--- config.mk ---
export PLATFORM = ihp-sg13g2
export DESIGN_NAME = alu_writeback_stage
export DESIGN_NICKNAME = d
export VERILOG_FILES = /design/src/rtl/alu_writeback_stage.sv
export SDC_FILE = /design/constraint.sdc
export NUM_CORES = 1
export LEC_CHECK = 0
export ABC_AREA = 1
export BUFFER_PORTS_ARGS = -buffer_cell sg13g2_buf_1
export CAP_MARGIN = 20
export CORE_MARGIN = 20
export CORE_UTILIZATION = 49
export CTS_CLUSTER_SIZE = 5
export DETAILED_ROUTE_END_ITERATION = 8
export GPL_TIMING_DRIVEN = 0
export HOLD_SLACK_MARGIN = 0.08
export PLACE_DENSITY = 0.89
export SLEW_MARGIN = 5
export SYNTH_ARGS = -nofsm -noshare
export SYNTH_HDL_FRONTEND = slang
export SYNTH_SLANG_ARGS = --single-unit
--- constraint.sdc ---
create_clock -name clk -period 2.4 [get_ports clk]
set_input_delay 0.36 -clock clk [delete_from_list [all_inputs] [get_ports clk]]
set_output_delay 0.36 -clock clk [all_outputs]
set_load 0.005 [all_outputs]
--- src/rtl/alu_writeback_stage.sv ---
// rtl/alu_writeback_stage.sv - ALU result capture, NZCV update and in-order register write buffer
// Writes drain to the register file from the head; the youngest entry is exposed for forwarding.
module alu_writeback_stage #(
  parameter int DATA_W  = 32,
  parameter int RADDR_W = 4,
  parameter int DEPTH   = 2,
  parameter int CNT_W   = 16
) (
  input  logic               clk,
  input  logic               rst,
  input  logic               in_valid,
  output logic               in_ready,
  input  logic [DATA_W-1:0]  in_result,
  input  logic [3:0]         in_flags,
  input  logic [3:0]         in_opcode,
  input  logic               in_s,
  input  logic               in_cond_met,
  input  logic [RADDR_W-1:0] in_rd,
  output logic               wb_valid,
  input  logic               wb_ready,
  output logic [RADDR_W-1:0] wb_rd,
  output logic [DATA_W-1:0]  wb_data,
  output logic               fwd_valid,
  output logic [RADDR_W-1:0] fwd_rd,
  output logic [DATA_W-1:0]  fwd_data,
  output logic [3:0]         status_flags,
  output logic [CNT_W-1:0]   retire_cnt,
  output logic [CNT_W-1:0]   squash_cnt
);

  localparam int PTR_W = (DEPTH > 1) ? $clog2(DEPTH) : 1;
  localparam int CW    = PTR_W + 1;

  logic [RADDR_W-1:0] rd_mem_q   [DEPTH];
  logic [RADDR_W-1:0] rd_mem_d   [DEPTH];
  logic [DATA_W-1:0]  data_mem_q [DEPTH];
  logic [DATA_W-1:0]  data_mem_d [DEPTH];
  logic [PTR_W-1:0]   wr_ptr_q, wr_ptr_d, rd_ptr_q, rd_ptr_d, last_ptr;
  logic [CW-1:0]      count_q, count_d;
  logic [3:0]         flags_q, flags_d;
  logic [CNT_W-1:0]   retire_q, retire_d, squash_q, squash_d;

  logic accept, is_nop, is_arith, live, squash, push, pop, set_flags;

  assign in_ready = (count_q != CW'(DEPTH));
  assign wb_valid = (count_q != '0);
  assign fwd_valid = wb_valid;
  assign last_ptr = wr_ptr_q - PTR_W'(1);
  assign wb_rd    = wb_valid ? rd_mem_q[rd_ptr_q]   : '0;
  assign wb_data  = wb_valid ? data_mem_q[rd_ptr_q] : '0;
  assign fwd_rd   = wb_valid ? rd_mem_q[last_ptr]   : '0;
  assign fwd_data = wb_valid ? data_mem_q[last_ptr] : '0;
  assign status_flags = flags_q;
  assign retire_cnt   = retire_q;
  assign squash_cnt   = squash_q;

  // NOP outranks squash, which outranks every opcode-specific effect.
  always_comb begin
    accept    = in_valid && in_ready;
    is_nop    = (in_opcode == 4'b1111);
    is_arith  = (in_opcode <= 4'b0101);
    live      = accept && !is_nop && in_cond_met;
    squash    = accept && !is_nop && !in_cond_met;
    push      = live && (is_arith || in_opcode == 4'b0110 ||
                         in_opcode == 4'b0111 || in_opcode == 4'b1101);
    set_flags = live && ((in_opcode == 4'b1011) || (is_arith && in_s));
    pop       = wb_valid && wb_ready;
  end

  always_comb begin
    rd_mem_d   = rd_mem_q;
    data_mem_d = data_mem_q;
    wr_ptr_d   = wr_ptr_q;
    rd_ptr_d   = rd_ptr_q;
    count_d    = count_q;
    flags_d    = flags_q;
    retire_d   = retire_q;
    squash_d   = squash_q;
    if (push) begin
      rd_mem_d[wr_ptr_q]   = in_rd;
      data_mem_d[wr_ptr_q] = in_result;
      wr_ptr_d             = wr_ptr_q + PTR_W'(1);
    end
    if (pop) begin
      rd_ptr_d = rd_ptr_q + PTR_W'(1);
    end
    if (push && !pop) begin
      count_d = count_q + CW'(1);
    end else if (pop && !push) begin
      count_d = count_q - CW'(1);
    end
    if (set_flags) begin
      flags_d = in_flags;
    end
    if (pop && (retire_q != '1)) begin
      retire_d = retire_q + CNT_W'(1);
    end
    if (squash && (squash_q != '1)) begin
      squash_d = squash_q + CNT_W'(1);
    end
  end

  always_ff @(posedge clk or posedge rst) begin
    if (rst) begin
      for (int i = 0; i < DEPTH; i++) begin
        rd_mem_q[i]   <= '0;
        data_mem_q[i] <= '0;
      end
      wr_ptr_q <= '0;
      rd_ptr_q <= '0;
      count_q  <= '0;
      flags_q  <= 4'b0000;
      retire_q <= '0;
      squash_q <= '0;
    end else begin
      rd_mem_q   <= rd_mem_d;
      data_mem_q <= data_mem_d;
      wr_ptr_q   <= wr_ptr_d;
      rd_ptr_q   <= rd_ptr_d;
      count_q    <= count_d;
      flags_q    <= flags_d;
      retire_q   <= retire_d;
      squash_q   <= squash_d;
    end
  end

endmodule

--- ihp-sg13g2_excerpts/config.mk ---
# Some lines of ihp-sg13g2/config.mk
# A value set with ?= is a default, which the design's own settings replace.
export DONT_USE_CELLS += \
sg13g2_lgcp_1 \
sg13g2_sighold \
sg13g2_slgcp_1 \
sg13g2_dfrbp_2
export IO_PLACER_V ?= Metal2
export IO_PLACER_H ?= Metal3
export CORE_MARGIN ?= 17.5
export PLACE_DENSITY ?= 0.65
export MIN_ROUTING_LAYER    ?= Metal2
export MAX_ROUTING_LAYER    ?= Metal5
--- ihp-sg13g2_excerpts/tech.lef ---
# Some lines of ihp-sg13g2/lef/sg13g2_tech.lef
LAYER Metal2
  TYPE ROUTING ;
  DIRECTION VERTICAL ;
  PITCH 0.48 ;
  WIDTH 0.20 ;
END Metal2
LAYER Metal3
  TYPE ROUTING ;
  DIRECTION HORIZONTAL ;
  PITCH 0.42 ;
  WIDTH 0.20 ;
END Metal3
LAYER Metal4
  TYPE ROUTING ;
  DIRECTION VERTICAL ;
  PITCH 0.48 ;
  WIDTH 0.20 ;
END Metal4
LAYER Metal5
  TYPE ROUTING ;
  DIRECTION HORIZONTAL ;
  PITCH 0.42 ;
  WIDTH 0.20 ;
END Metal5
# Some lines of ihp-sg13g2/lef/sg13g2_stdcell.lef
SITE CoreSite
  CLASS CORE ;
  SIZE 0.48 BY 3.78 ;
END CoreSite
--- ihp-sg13g2_excerpts/setRC.tcl ---
# Some lines of ihp-sg13g2/setRC.tcl
# kohm/um and pF/um, for estimates until the routed wires are extracted.
set_layer_rc -layer Metal2 -resistance 2.53519E-03 -capacitance 1.69121E-04
set_layer_rc -layer Metal3 -resistance 1.54329E-03 -capacitance 1.82832E-04
set_layer_rc -layer Metal4 -resistance 6.31424E-04 -capacitance 1.66454E-04
set_layer_rc -layer Metal5 -resistance 6.84051E-04 -capacitance 8.57431E-05
set_wire_rc -signal -resistance 2.07259E-03 -capacitance 1.73072E-04
set_wire_rc -clock -resistance 2.48603E-03 -capacitance 1.44812E-04
--- ihp-sg13g2_excerpts/cells.lib ---
/* Excerpt of the cell library that the flow read, with its values unchanged. Cells: for some kinds
   of gate, the type with the most total area after synthesis of run 1. Some cells of the worst
   setup path after layout of run 1 are included. Delay tables are given for some arcs of that path,
   cut to the rows and columns near its slews and loads. Where several tables fit an arc's edges,
   the slowest sets its delay; tables that set no delay on this path are left out. Other cells,
   attributes and tables are omitted. */
/* ihp-sg13g2/lib/sg13g2_stdcell_typ_1p20V_25C.lib */
library (sg13g2_stdcell_typ_1p20V_25C) {
  delay_model : table_lookup;
  capacitive_load_unit (1,pf);
  leakage_power_unit : "1pW";
  time_unit : "1ns";
  voltage_unit : "1V";
  nom_temperature : 25;
  nom_voltage : 1.2;
  operating_conditions (sg13g2_stdcell_typ_1p20V_25C) {
    process : 1;
    temperature : 25;
    voltage : 1.2;
  }
  lu_table_template (TIMING_DELAY_7x7ds1) {
    variable_1 : input_net_transition;
    variable_2 : total_output_net_capacitance;
  }
  cell (sg13g2_a21oi_1) {
    area : 9.072;
    cell_leakage_power : 114.477;
    pin (Y) {
      direction : "output";
      function : "!((A1*A2)+B1)";
      timing () {
        related_pin : "B1";
        timing_sense : negative_unate;
        timing_type : combinational;
        when : "(A1 * !A2)";
        cell_rise (TIMING_DELAY_7x7ds1) {
          index_1 ("0.0186, 0.0966");
          index_2 ("0.001, 0.0234");
          values ( \
            "0.0442518, 0.177882", \
            "0.0714742, 0.213119" \
          );
        }
      }
    }
    pin (A1) {
      direction : "input";
      capacitance : 0.00301392;
    }
    pin (A2) {
      direction : "input";
      capacitance : 0.00304949;
    }
    pin (B1) {
      direction : "input";
      capacitance : 0.00287829;
    }
  }
  cell (sg13g2_buf_1) {
    area : 7.2576;
    pin (X) {
      direction : "output";
      function : "A";
      timing () {
        related_pin : "A";
        timing_sense : positive_unate;
        timing_type : combinational;
        cell_rise (TIMING_DELAY_7x7ds1) {
          index_1 ("0.0186, 0.0966, 0.174, 0.3294");
          index_2 ("0.001, 0.0234, 0.039, 0.0648");
          values ( \
            "0.0497009, 0.115315, 0.158891, 0.230819", \
            "0.0829743, 0.149228, 0.192875, 0.26469", \
            "0.103788, 0.170779, 0.214343, 0.286279", \
            "0.132908, 0.202704, 0.246186, 0.317797" \
          );
        }
      }
    }
    pin (A) {
      direction : "input";
      capacitance : 0.00226339;
    }
  }
  cell (sg13g2_dfrbpq_1) {
    area : 48.9888;
    cell_leakage_power : 510.516;
    pin (Q) {
      direction : "output";
      function : "IQ";
      timing () {
        related_pin : "CLK";
        timing_sense : non_unate;
        timing_type : rising_edge;
        cell_rise (TIMING_DELAY_7x7ds1) {
          index_1 ("0.0186, 0.0966");
          index_2 ("0.001, 0.0234");
          values ( \
            "0.156312, 0.221556", \
            "0.193883, 0.259702" \
          );
        }
      }
    }
    pin (CLK) {
      direction : "input";
      capacitance : 0.00276968;
    }
    pin (D) {
      direction : "input";
      capacitance : 0.00141962;
    }
    pin (RESET_B) {
      direction : "input";
      capacitance : 0.00508666;
    }
    ff (IQ,IQN) {
      clear : "RESET_B'";
      clocked_on : "CLK";
      next_state : "D";
    }
  }
  cell (sg13g2_inv_1) {
    area : 5.4432;
    pin (Y) {
      direction : "output";
      function : "!(A)";
      timing () {
        related_pin : "A";
        timing_sense : negative_unate;
        timing_type : combinational;
        cell_rise (TIMING_DELAY_7x7ds1) {
          index_1 ("0.0186, 0.0966");
          index_2 ("0.001, 0.0234, 0.039");
          values ( \
            "0.0205647, 0.0848969, 0.128137", \
            "0.0398334, 0.127379, 0.172342" \
          );
        }
      }
    }
    pin (A) {
      direction : "input";
      capacitance : 0.00286745;
    }
  }
  cell (sg13g2_nand2_1) {
    area : 7.2576;
    cell_leakage_power : 81.2456;
    pin (Y) {
      direction : "output";
      function : "!(A*B)";
    }
    pin (A) {
      direction : "input";
      capacitance : 0.00288593;
    }
    pin (B) {
      direction : "input";
      capacitance : 0.00297812;
    }
  }
  cell (sg13g2_nor2_1) {
    area : 7.2576;
    pin (Y) {
      direction : "output";
      function : "!(A+B)";
      timing () {
        related_pin : "A";
        timing_sense : negative_unate;
        timing_type : combinational;
        cell_fall (TIMING_DELAY_7x7ds1) {
          index_1 ("0.0186, 0.0966, 0.174, 0.3294");
          index_2 ("0.001, 0.0234");
          values ( \
            "0.025147, 0.0766595", \
            "0.0514367, 0.123247", \
            "0.0665129, 0.158645", \
            "0.0866908, 0.21205" \
          );
        }
      }
    }
    pin (A) {
      direction : "input";
      capacitance : 0.00304068;
    }
    pin (B) {
      direction : "input";
      capacitance : 0.00291906;
    }
  }
  cell (sg13g2_o21ai_1) {
    area : 9.072;
    cell_leakage_power : 126.64;
    pin (Y) {
      direction : "output";
      function : "!((A1+A2)*B1)";
      timing () {
        related_pin : "B1";
        timing_sense : negative_unate;
        timing_type : combinational;
        when : "(!A1 * A2)";
        cell_fall (TIMING_DELAY_7x7ds1) {
          index_1 ("0.174, 0.3294, 0.6408");
          index_2 ("0.001, 0.0234, 0.039");
          values ( \
            "0.0623565, 0.198658, 0.268314", \
            "0.0764785, 0.250706, 0.332275", \
            "0.0946925, 0.325776, 0.429484" \
          );
        }
      }
    }
    pin (A1) {
      direction : "input";
      capacitance : 0.00337155;
    }
    pin (A2) {
      direction : "input";
      capacitance : 0.0033406;
    }
    pin (B1) {
      direction : "input";
      capacitance : 0.00320963;
    }
  }
}
-- Word level (Yosys, flattened, before mapping)
Index checks and enable logic that the tools add are counted.
- register bits after elaboration: 112
- bits of input ports: 50
- output and inout port bits: 111
- logic and storage cells: 80
- add/subtract/negate cells: 7
- magnitude comparators: 5
- equal/unequal tests: 8
- muxes and demuxes: 24
- bitwise logic cells: 3
- reduce and logical (&&, ||, !) cells: 23
- operators with widths (kind ; count):
    $mux W32 ; 9
    $bwmux W64 ; 1
    $mux W4 ; 9
    $add A16 B1 Y16 const B ; 2
    $demux W32 S1 ; 1
    $ne A16 B16 Y1 const B ; 2
    $logic_and A1 B1 Y1 ; 13
    $eq A4 B4 Y1 const B ; 3
    $bwmux W8 ; 1
    $eq A4 B3 Y1 const B ; 2
    $ge A2 B2 Y1 const B ; 3
    $not A1 Y2 ; 3
    $demux W4 S1 ; 1
    $le A4 B3 Y1 const B ; 1
    $logic_not A1 Y1 ; 4
    $logic_or A1 B1 Y1 ; 4
    $mux W2 ; 2
    $reduce_bool A2 Y1 ; 2
    $add A1 B1 Y1 const B ; 2
    $add A2 B1 Y2 const B ; 1
    $lt A2 B1 Y1 const B ; 1
    $ne A2 B2 Y1 const B ; 1
    $sub A2 B1 Y2 const B ; 1
    $sub A1 B1 Y1 const B ; 1

-- Logic depth before layout (Yosys ltp)
Gate-level depths: netlist of run 1.
- depth in word-level cells: 9
- mapped depth: 15
- mapped depth without buffers: 14

-- Worst setup path after synthesis of run 1
No wires, ideal clock.
- kind: flip-flop to flip-flop
- from: register retire_q[0] (netlist: retire_cnt[0])
- to: register retire_q[9] (netlist: retire_cnt[9])
- library setup time: 118 ps
- data arrival time: 1440 ps
- required time: 2282 ps
- setup slack: 842 ps
- cell stages (with the launch flop): 16
- clock period less this slack: 1558 ps
- cells stage by stage: dfrbpq_1 > nand2_2 > nor2b_2 > nand2_2 > nor2b_2 > nand2_2 > nor2b_2 > nand2_2 > nor2b_2 > nand4_1 > nor3_2 > nand2_2 > nand2_2 > buf_8 > nand2_2 > nand2_1
- cells in the longest elaborated chain, start to end: 2
- elaborated cells on any way between the ends: 3
- classes of those cells: 1 x add/sub; 1 x eq/ne; 1 x reduce/logical
- ends and longest elaborated chain (item ; line ; source):
    start, declared ; 41 ; logic [CNT_W-1:0] retire_q, retire_d, squash_q, squash_d;
    start signal, assigned ; 122 ; retire_q <= retire_d;
    parallel branches: the longest is 2 deep, another holds $add A16 B1 Y16 ; n/a ;
Several ways; the timed one is not identified.
A chain may end at the register's enable or synchronous reset.

-- Worst setup path in the final report of run 1
- from: register count_q[0]
- to: output wb_data[0]
- cells in the longest elaborated chain, start to end: 2
- ends and longest elaborated chain (item ; line ; source):
    start, declared ; 39 ; logic [CW-1:0] count_q, count_d;
    start signal, assigned ; 120 ; count_q <= count_d;
    $reduce_bool A2 Y1 ; 46 ; assign wb_valid = (count_q != '0);
    $mux W32 ; 50 ; assign wb_data = wb_valid ? data_mem_q[rd_ptr_q] : '0;
    end, declared ; 22 ; output logic [DATA_W-1:0] wb_data,
No other way between the ends.

-- The excerpt's cells in the synthesized netlist of run 1
- instances and area (cell type ; count ; total area (µm²)):
    dfrbpq_1 ; 112 ; 5486.7
    o21ai_1 ; 148 ; 1342.7
    nand2_1 ; 137 ; 994.3
    a21oi_1 ; 78 ; 707.6
    inv_1 ; 97 ; 528.0
    buf_1 ; 43 ; 312.1
    nor2_1 ; 12 ; 87.1
    other types (19) ; 101 ; 1192.0
    all cells ; 728 ; 10650.5

-- Slew, load and delay along the final worst setup path of run 1
Extracted parasitics: loads include the wires, and delays are computed at the effective capacitance, not at the whole load.
- kind: flip-flop to output port
- clock arrival at the launching flip-flop: 0.2894 ns
- arc by arc (cell type ; arc ; edges ; input wire delay (ns) ; slew at the input (ns) ; load (pF) ; cell delay (ns)):
    dfrbpq_1 ; CLK to Q ; rise to rise ; 0.0000 ; 0.0290 ; 0.0234 ; 0.2264
    nor2_1 ; A to Y ; rise to fall ; 0.0002 ; 0.1009 ; 0.0034 ; 0.0602
    inv_1 ; A to Y ; fall to rise ; 0.0000 ; 0.0371 ; 0.0091 ; 0.0503
    buf_1 ; A to X ; rise to rise ; 0.0001 ; 0.0465 ; 0.0184 ; 0.1128
    buf_1 ; A to X ; rise to rise ; 0.0001 ; 0.0828 ; 0.0527 ; 0.2247
    buf_1 ; A to X ; rise to rise ; 0.0003 ; 0.2191 ; 0.0236 ; 0.1804
    buf_1 ; A to X ; rise to rise ; 0.0002 ; 0.1037 ; 0.0478 ; 0.2188
    o21ai_1 ; B1 to Y ; rise to fall ; 0.0010 ; 0.1996 ; 0.0039 ; 0.0830
    a21oi_1 ; B1 to Y ; fall to rise ; 0.0000 ; 0.0636 ; 0.0123 ; 0.1296
    buf_1 ; A to X ; rise to rise ; 0.0002 ; 0.1279 ; 0.0097 ; 0.1170
- data arrival time: 1.6948 ns
- required time: 2.0400 ns
- setup slack: 0.3452 ns

==> results.md, run 1 <==
- Seq/Total Area, Yosys: roughly half
- Ports: 161
- Synth top cells by count: o21ai_1 (148), nand2_1 (137), dfrbpq_1 (112), inv_1 (97), a21oi_1 (78)
- Final instance area: 13000 um^2
- Num CTS Buffers: 17
- CTS Sinks: between 100 and 150
- CTS resizes: 0
- FP Rows: 38
- Worst Setup Start Kind: register
- Final hold violation count: 0
- Top cell type's share of synthesized area: 51.5%
- Initial antenna violation count: 0
- N_diodes: 0
- VDD IR-drop max: a little under 8000 uV
- CP cell instances: nor2_1, inv_1, buf_1, buf_1, buf_1, buf_1, o21ai_1, a21oi_1, buf_1
- Core footprint: about 21000 um^2
- DRT Pass-1 Iters: 4
- Syn Nets: 778
- Total Routing Usage GR: 9.95%
- PwrDens: 611 nW/um^2
- Yosys warnings: 1
- Syn Inst Count: 728
- Worst Hold Class: in2reg
- Tot Pwr: 7960 uW
- Clk Latency, worst-skew pair: around 0.29 ns
- Worst EP arrival: 1.69 ns
- Worst-path clk slew: about 0.03 ns
- Cell variety after synth: 26
- Crit path largest cell delay: around 0.23 ns
- Post-CTS Hold Buffers: 0
- Via density: 5.82
- Initial core utilization: around half
- Unrepaired setup endpoints after global routing: no
- Failing checks: max-fanout violations
- # H-tree levels: 4
- Final Skew: 0.00534 ns
- Grt ovf: 0
- Final wirelength: 25.9 mm
- CTS tree: built
- Chip Width: 187 um
- Max FO, Critical Path: 8
- First-pass GRT wire length: about 40 mm
- Die height: 187 um
- Post-CTS Setup Repair Bufs: 0
- Share of cells above drive strength 1: 4.86%
- Pins over their fanout limit: 1
- Clk root buf: buf_8
- Post-DP Area: 12300 um^2
- Largest delay share family, worst path: buffers and inverters
- Achievable Freq: 0.487 GHz
- Routed WL per cell: around 27 um
- Clock Path Buffers: 2
- Post-DP HPWL: 21.0 mm
- N_taps: 0
- Run status: complete, but fails checks
- Setup TNS Final: 0 ns
- Most common cell in the netlist: o21ai_1
- DRC violations left: 0
- CP required: 2.04 ns
- Final setup fails: 0
- Period utilization: 85.6%
- Final Max Tran Viols: 0
- Area of the mapped netlist: around 11000 um^2
- Avg Inst Size Synth: 14.6 um^2
- Area delta synth->final: 22.2%
- Critical path class: reg2out
- Leading area contributor after synthesis: dfrbpq_1
- Crit path buf inv count: 6
- Routed Antenna Nets: 0
- Setup crit end kind: output pin
- Leakage power: 0.581 uW
- Crit path top cell by count: buf_1
- Primary FF master, synth: dfrbpq_1
- Port bufs: 160
- Max_cap viols: 0
- Vias: around 5600
- Worst-Margin Slew: 0.318 ns
- Vias in the first global route: between 5000 and 6000
- Placer congestion estimate: roughly 0.6
- Synth Register Bits: about 110
- Layout Nets: 1020
- Die area: 35100 um^2
- Synth area leaders: dfrbpq_1 (52%), o21ai_1 (13%), nand2_1 (9.3%)
- Largest net degree at the start of global routing: 17
- Initial drt markers: 379
- Relative max-transition margin: 87.3%
- Min Tclk post-route: 2.05 ns
- Crit path max-delay cell type: dfrbpq_1
- Final hold slack: approximately 0.25 ns
placed cells by master, fill, tap and decap left out, types with 2 or more instances in the layout:
cell type,count
xnor2_1,10
nand2_1,137
buf_1,266
nand2b_1,2
a21oi_1,78
nor2b_1,2
mux2_1,5
dfrbpq_1,112
buf_4,3
nand3_1,29
buf_16,16
o21ai_1,148
nor3_1,3
buf_8,2
inv_1,96
and2_1,3
nor2_1,12
nor2b_2,4
nand2_2,17
nand4_1,3
xor2_1,10
nor3_2,4
metrics by stage:
step	instances	util, %	worst slack (ns)
floorplan	728	-	0.842
global placement	888	56.0	0.399
detailed placement	951	58.2	0.369
CTS	968	61.7	0.359
global route	968	61.7	0.186
finish	968	61.7	0.345
logic make-up after synthesis:
logic type	count (synthesis)	share of synthesized area, %
AOI/OAI and AO/OA	228	19.5
xor gates and xnor gates	20	2.73
buffers and inverters	144	8.52
DFF	112	51.5
muxes	5	0.852
and+or+nand+nor	219	16.9
power breakdown:
part	internal, uW	switching (uW)
registers	3510	324
clock network	997	509
logic	997	1620
sequential cells by signal (all words and copies together), names as in the netlist:
name,count
wr_ptr_q,1
status_flags,4
retire_cnt,16
rd_mem_q,8
rd_ptr_q,1
data_mem_q,64
squash_cnt,16
count_q,2
area by class of cell:
class,instances,area (um^2)
clock buffer,17,749
sequential,112,5490
timing repair buffer,223,1620
fill,1112,8080
multi-input combinational,472,4260
inverter,97,530
buffer,47,379
final timing paths:
path,depth (start not counted),to,slack [ns],from
worst max-delay path,9,wb_data[0],0.35,count_q[0]$_DFFE_PP0P_
max in group asynchronous,6,retire_cnt[1]$_DFFE_PP0P_,1.15,rst
worst max register to register,16,retire_cnt[2]$_DFFE_PP0P_,0.37,retire_cnt[0]$_DFFE_PP0P_
min in group asynchronous,4,data_mem_q[53]$_DFFE_PP0P_,0.61,rst
worst min-delay path,3,data_mem_q[51]$_DFFE_PP0P_,0.25,in_result[19]
worst min register to register,2,data_mem_q[37]$_DFFE_PP0P_,0.29,data_mem_q[37]$_DFFE_PP0P_
tightest hold or removal path, cell delays in order:
cell and delay [ns]:
buf_1 0.05, inv_1 0.04, o21ai_1 0.06
metal layers:
| layer | GRT usage (%) | vias up | routed length (um) |
|---|---|---|---|
| Metal5 | 0 | - | 37 |
| Metal4 | 0 | 2 | 791 |
| Metal3 | 15.6 | 163 | 11400 |
| Metal2 | 25.4 | 2530 | 13700 |
| Metal1 | - | 2936 | - |
(Power assumes the default switching activity.)
==> run 2: changes to the inputs <==
--- a/config.mk
+++ b/config.mk
@@ -5,11 +5,11 @@
 export SDC_FILE = /design/constraint.sdc
 export NUM_CORES = 1
 export LEC_CHECK = 0
-export ABC_AREA = 1
 export BUFFER_PORTS_ARGS = -buffer_cell sg13g2_buf_1
 export CAP_MARGIN = 20
 export CORE_MARGIN = 20
 export CORE_UTILIZATION = 49
+export CTS_CLUSTER_DIAMETER = 30
 export CTS_CLUSTER_SIZE = 5
 export DETAILED_ROUTE_END_ITERATION = 8
 export GPL_TIMING_DRIVEN = 0
==> results.md, run 2 <==
- Run status: complete, but fails checks
- Failing checks: max-fanout violations
- Period utilization: 79.2%
- Syn Nets: 648
- # H-tree levels: 4
- Post-DP Area: 12200 um^2
- Post-CTS Setup Repair Bufs: 0
- Initial drt markers: around 230
- Max_cap viols: 0
- Synth area leaders: dfrbpq_1 (51%), mux2_1 (14%), a21oi_1 (7.6%)
- N_taps: 0
- FP Rows: 38
- Num CTS Buffers: 17
- DRT Pass-1 Iters: 4
- Most common cell in the netlist: dfrbpq_1
- Relative max-transition margin: 86.6%
- Worst EP arrival: 1.54 ns
- Synth Register Bits: 112
- Min Tclk post-route: 1.90 ns
- Via density: ~6.1
- Setup TNS Final: 0 ns
- Most flop-heavy register: data_mem_q
- Critical path class: reg2out
- CTS resizes: 0
- Vias: 5021
- Worst Setup Start Kind: register
- Routed WL per cell: 30.0 um
- Clock Path Buffers: 2
- Primary FF master, synth: dfrbpq_1
- Combinational power share: 31.7%
- Unrepaired setup endpoints after global routing: no
- Leading area contributor after synthesis: dfrbpq_1
- Syn Inst Count: between 500 and 600
- Seq/Total Area, Yosys: 51.3%
- Placer congestion estimate: 0.584
- P_int: 5760 uW
- First-pass GRT wire length: 37.9 mm
- DRC violations left: 0
- Routed Antenna Nets: 0
- Simple-gate portion of the synthesized area: about a fifth
- Area delta synth->final: 21.5%
- Achievable Freq: approximately 0.53 GHz
- Grt ovf: 0
- Worst-path clk slew: 0.03 ns
- Die height: 188 um
- Total Routing Usage GR: about a tenth
- Largest net degree at the start of global routing: 17
- N_diodes: 0
- Share of cells above drive strength 1: under 10%
- Vias in the first global route: 5171
- Worst-Margin Slew: 0.335 ns
- Final instance area: about 13000 um^2
- Most frequent cells in the layout: buf_1 (242), dfrbpq_1 (112), a21oi_1 (90), nand2_1 (89), mux2_1 (83)
- Leakage power: 0.599 uW
- Avg Inst Size Synth: 17.9 um^2
- Synth top cells by count: dfrbpq_1 (112), a21oi_1 (90), nand2_1 (89), mux2_1 (83), nand2b_1 (74)
- Initial core utilization: 50.5%
- Layout Nets: 880
- Final Skew: 0.00572 ns
- Post-CTS Hold Buffers: 0
- Post-synthesis mux area share: 14.1%
- Setup crit end kind: output pin
- Max FO, Critical Path: 8
- VDD IR-drop max: 5320 uV
- Clk network pwr share: 18.9%
- Post-synthesis xor/xnor area fraction: 2.04%
- Post-synthesis compound-gate area fraction: 8.35%
- Final setup fails: 0
- CTS tree: built
- Pins over their fanout limit: 1
- Clk root buf: buf_8
- CTS Sinks: 112
- Most common cell after layout, fill and taps aside: buf_1
- Switching Fraction: between 20 and 30%
- Max reg flops: 64
- PwrDens: roughly 610 nW/um^2
- Area of the mapped netlist: 10700 um^2
- Post-DP HPWL: 19.9 mm
- Final hold violation count: 0
- Initial antenna violation count: 0
- CP required: 2.04 ns
- Port bufs: 160
- Psw: 2210 uW
- Ports: 161
- Core footprint: 21200 um^2
- Yosys warnings: 1
- Top cell type's share of synthesized area: 51.3%
- Final wirelength: 24.8 mm
- Clk Latency, worst-skew pair: 0.29 ns
- Cell variety after synth: 30
- Die area: 35200 um^2
- Final Max Tran Viols: 0
- Worst Hold Class: in2reg
- Chip Width: 188 um
- Combinational family with the most area after synthesis: simple AND/OR/NAND/NOR gates
- Sequential power share: 49.4%
## run 2: changes by cell type after synthesis, moves of 4 or more
cell      before  now
buf_1         43   29
a21oi_1       78   90
inv_1         97   16
nand2b_1       2   74
nand2_2       17    0
o21ai_1      148    4
nor2b_2        4    0
xor2_1        10    4
nand2_1      137   89
buf_8          1    8
mux2_1         5   83
nand3_1       29    9
nand4_1        3   13
nor4_1         1    5
## run 2: layout make-up
| type | count | area (um^2) |
|---|---|---|
| multi-input cells | 428 | 4650 |
| fillers | 1069 | 8180 |
| flip-flops and latches | 112 | 5490 |
| repair buffers | 213 | 1550 |
| plain buffers | 42 | 466 |
| inverters | 16 | 88.9 |
| clock buffers | 17 | 749 |
## run 2: cell families after synthesis
family          Yosys count
mux                      83
flops                   112
simple gates            233
xor+xnor                 15
buf+inv                  58
compound gates           97
## run 2: power by group through the flow
stage | Clock [uW] | Combinational [uW] | Sequential (uW)
after CTS | 1540 | 2550 | 3940
after global placement | 0 | 2350 | 3930
after global routing | 1590 | 2800 | 4020
after floorplan | 0 | 1500 | 3840
final | 1510 | 2530 | 3940
after detailed placement | 0 | 2520 | 3960
## run 2: per-stage QoR
| step | cells | utilization, % | hold WS (ns) | setup WS [ns] | power, uW |
|---|---|---|---|---|---|
| 6_report | 828 | 61.4 | 0.258 | 0.499 | 7980 |
| 5_1_grt | 828 | 61.4 | 0.246 | 0.372 | 8410 |
| 4_1_cts | 828 | 61.4 | 0.240 | 0.471 | 8030 |
| 3_5_place_dp | 811 | 57.8 | 0.287 | 0.458 | 6490 |
| 3_3_place_gp | 758 | 56.0 | 0.283 | 0.412 | 6280 |
| 2_1_floorplan | 598 | - | 0.274 | 0.851 | 5340 |
## run 2: critical path, cell delays in order (launching register included)
cell and delay (ns):
dfrbpq_1 0.19, buf_1 0.12, buf_1 0.19, buf_1 0.15, buf_1 0.24, nand2_1 0.13, a21oi_1 0.12, buf_1 0.11
## run 2: path summary, 6_finish.rpt
check / from / slack [ns] / end / cells past startpoint
max: wr_ptr_q$_DFFE_PP0P_ / 0.50 / fwd_data[27] / 7
max in group asynchronous: rst / 1.09 / data_mem_q[43]$_DFFE_PP0P_ / 6
max reg2reg: count_q[0]$_DFFE_PP0P_ / 0.69 / data_mem_q[4]$_DFFE_PP0P_ / 9
min in group asynchronous: rst / 0.47 / data_mem_q[48]$_DFFE_PP0P_ / 3
min reg2reg: squash_cnt[13]$_DFFE_PP0P_ / 0.29 / squash_cnt[13]$_DFFE_PP0P_ / 1
min: in_flags[0] / 0.26 / status_flags[0]$_DFFE_PP0P_ / 2
## run 2: per-layer routing
metal,GRT usage [%],vias to the layer above,wire (um)
Metal5,0,-,2
Metal4,0.0883,2,715
Metal3,15.3,143,11400
Metal2,23.1,2293,12700
Metal1,-,2583,-
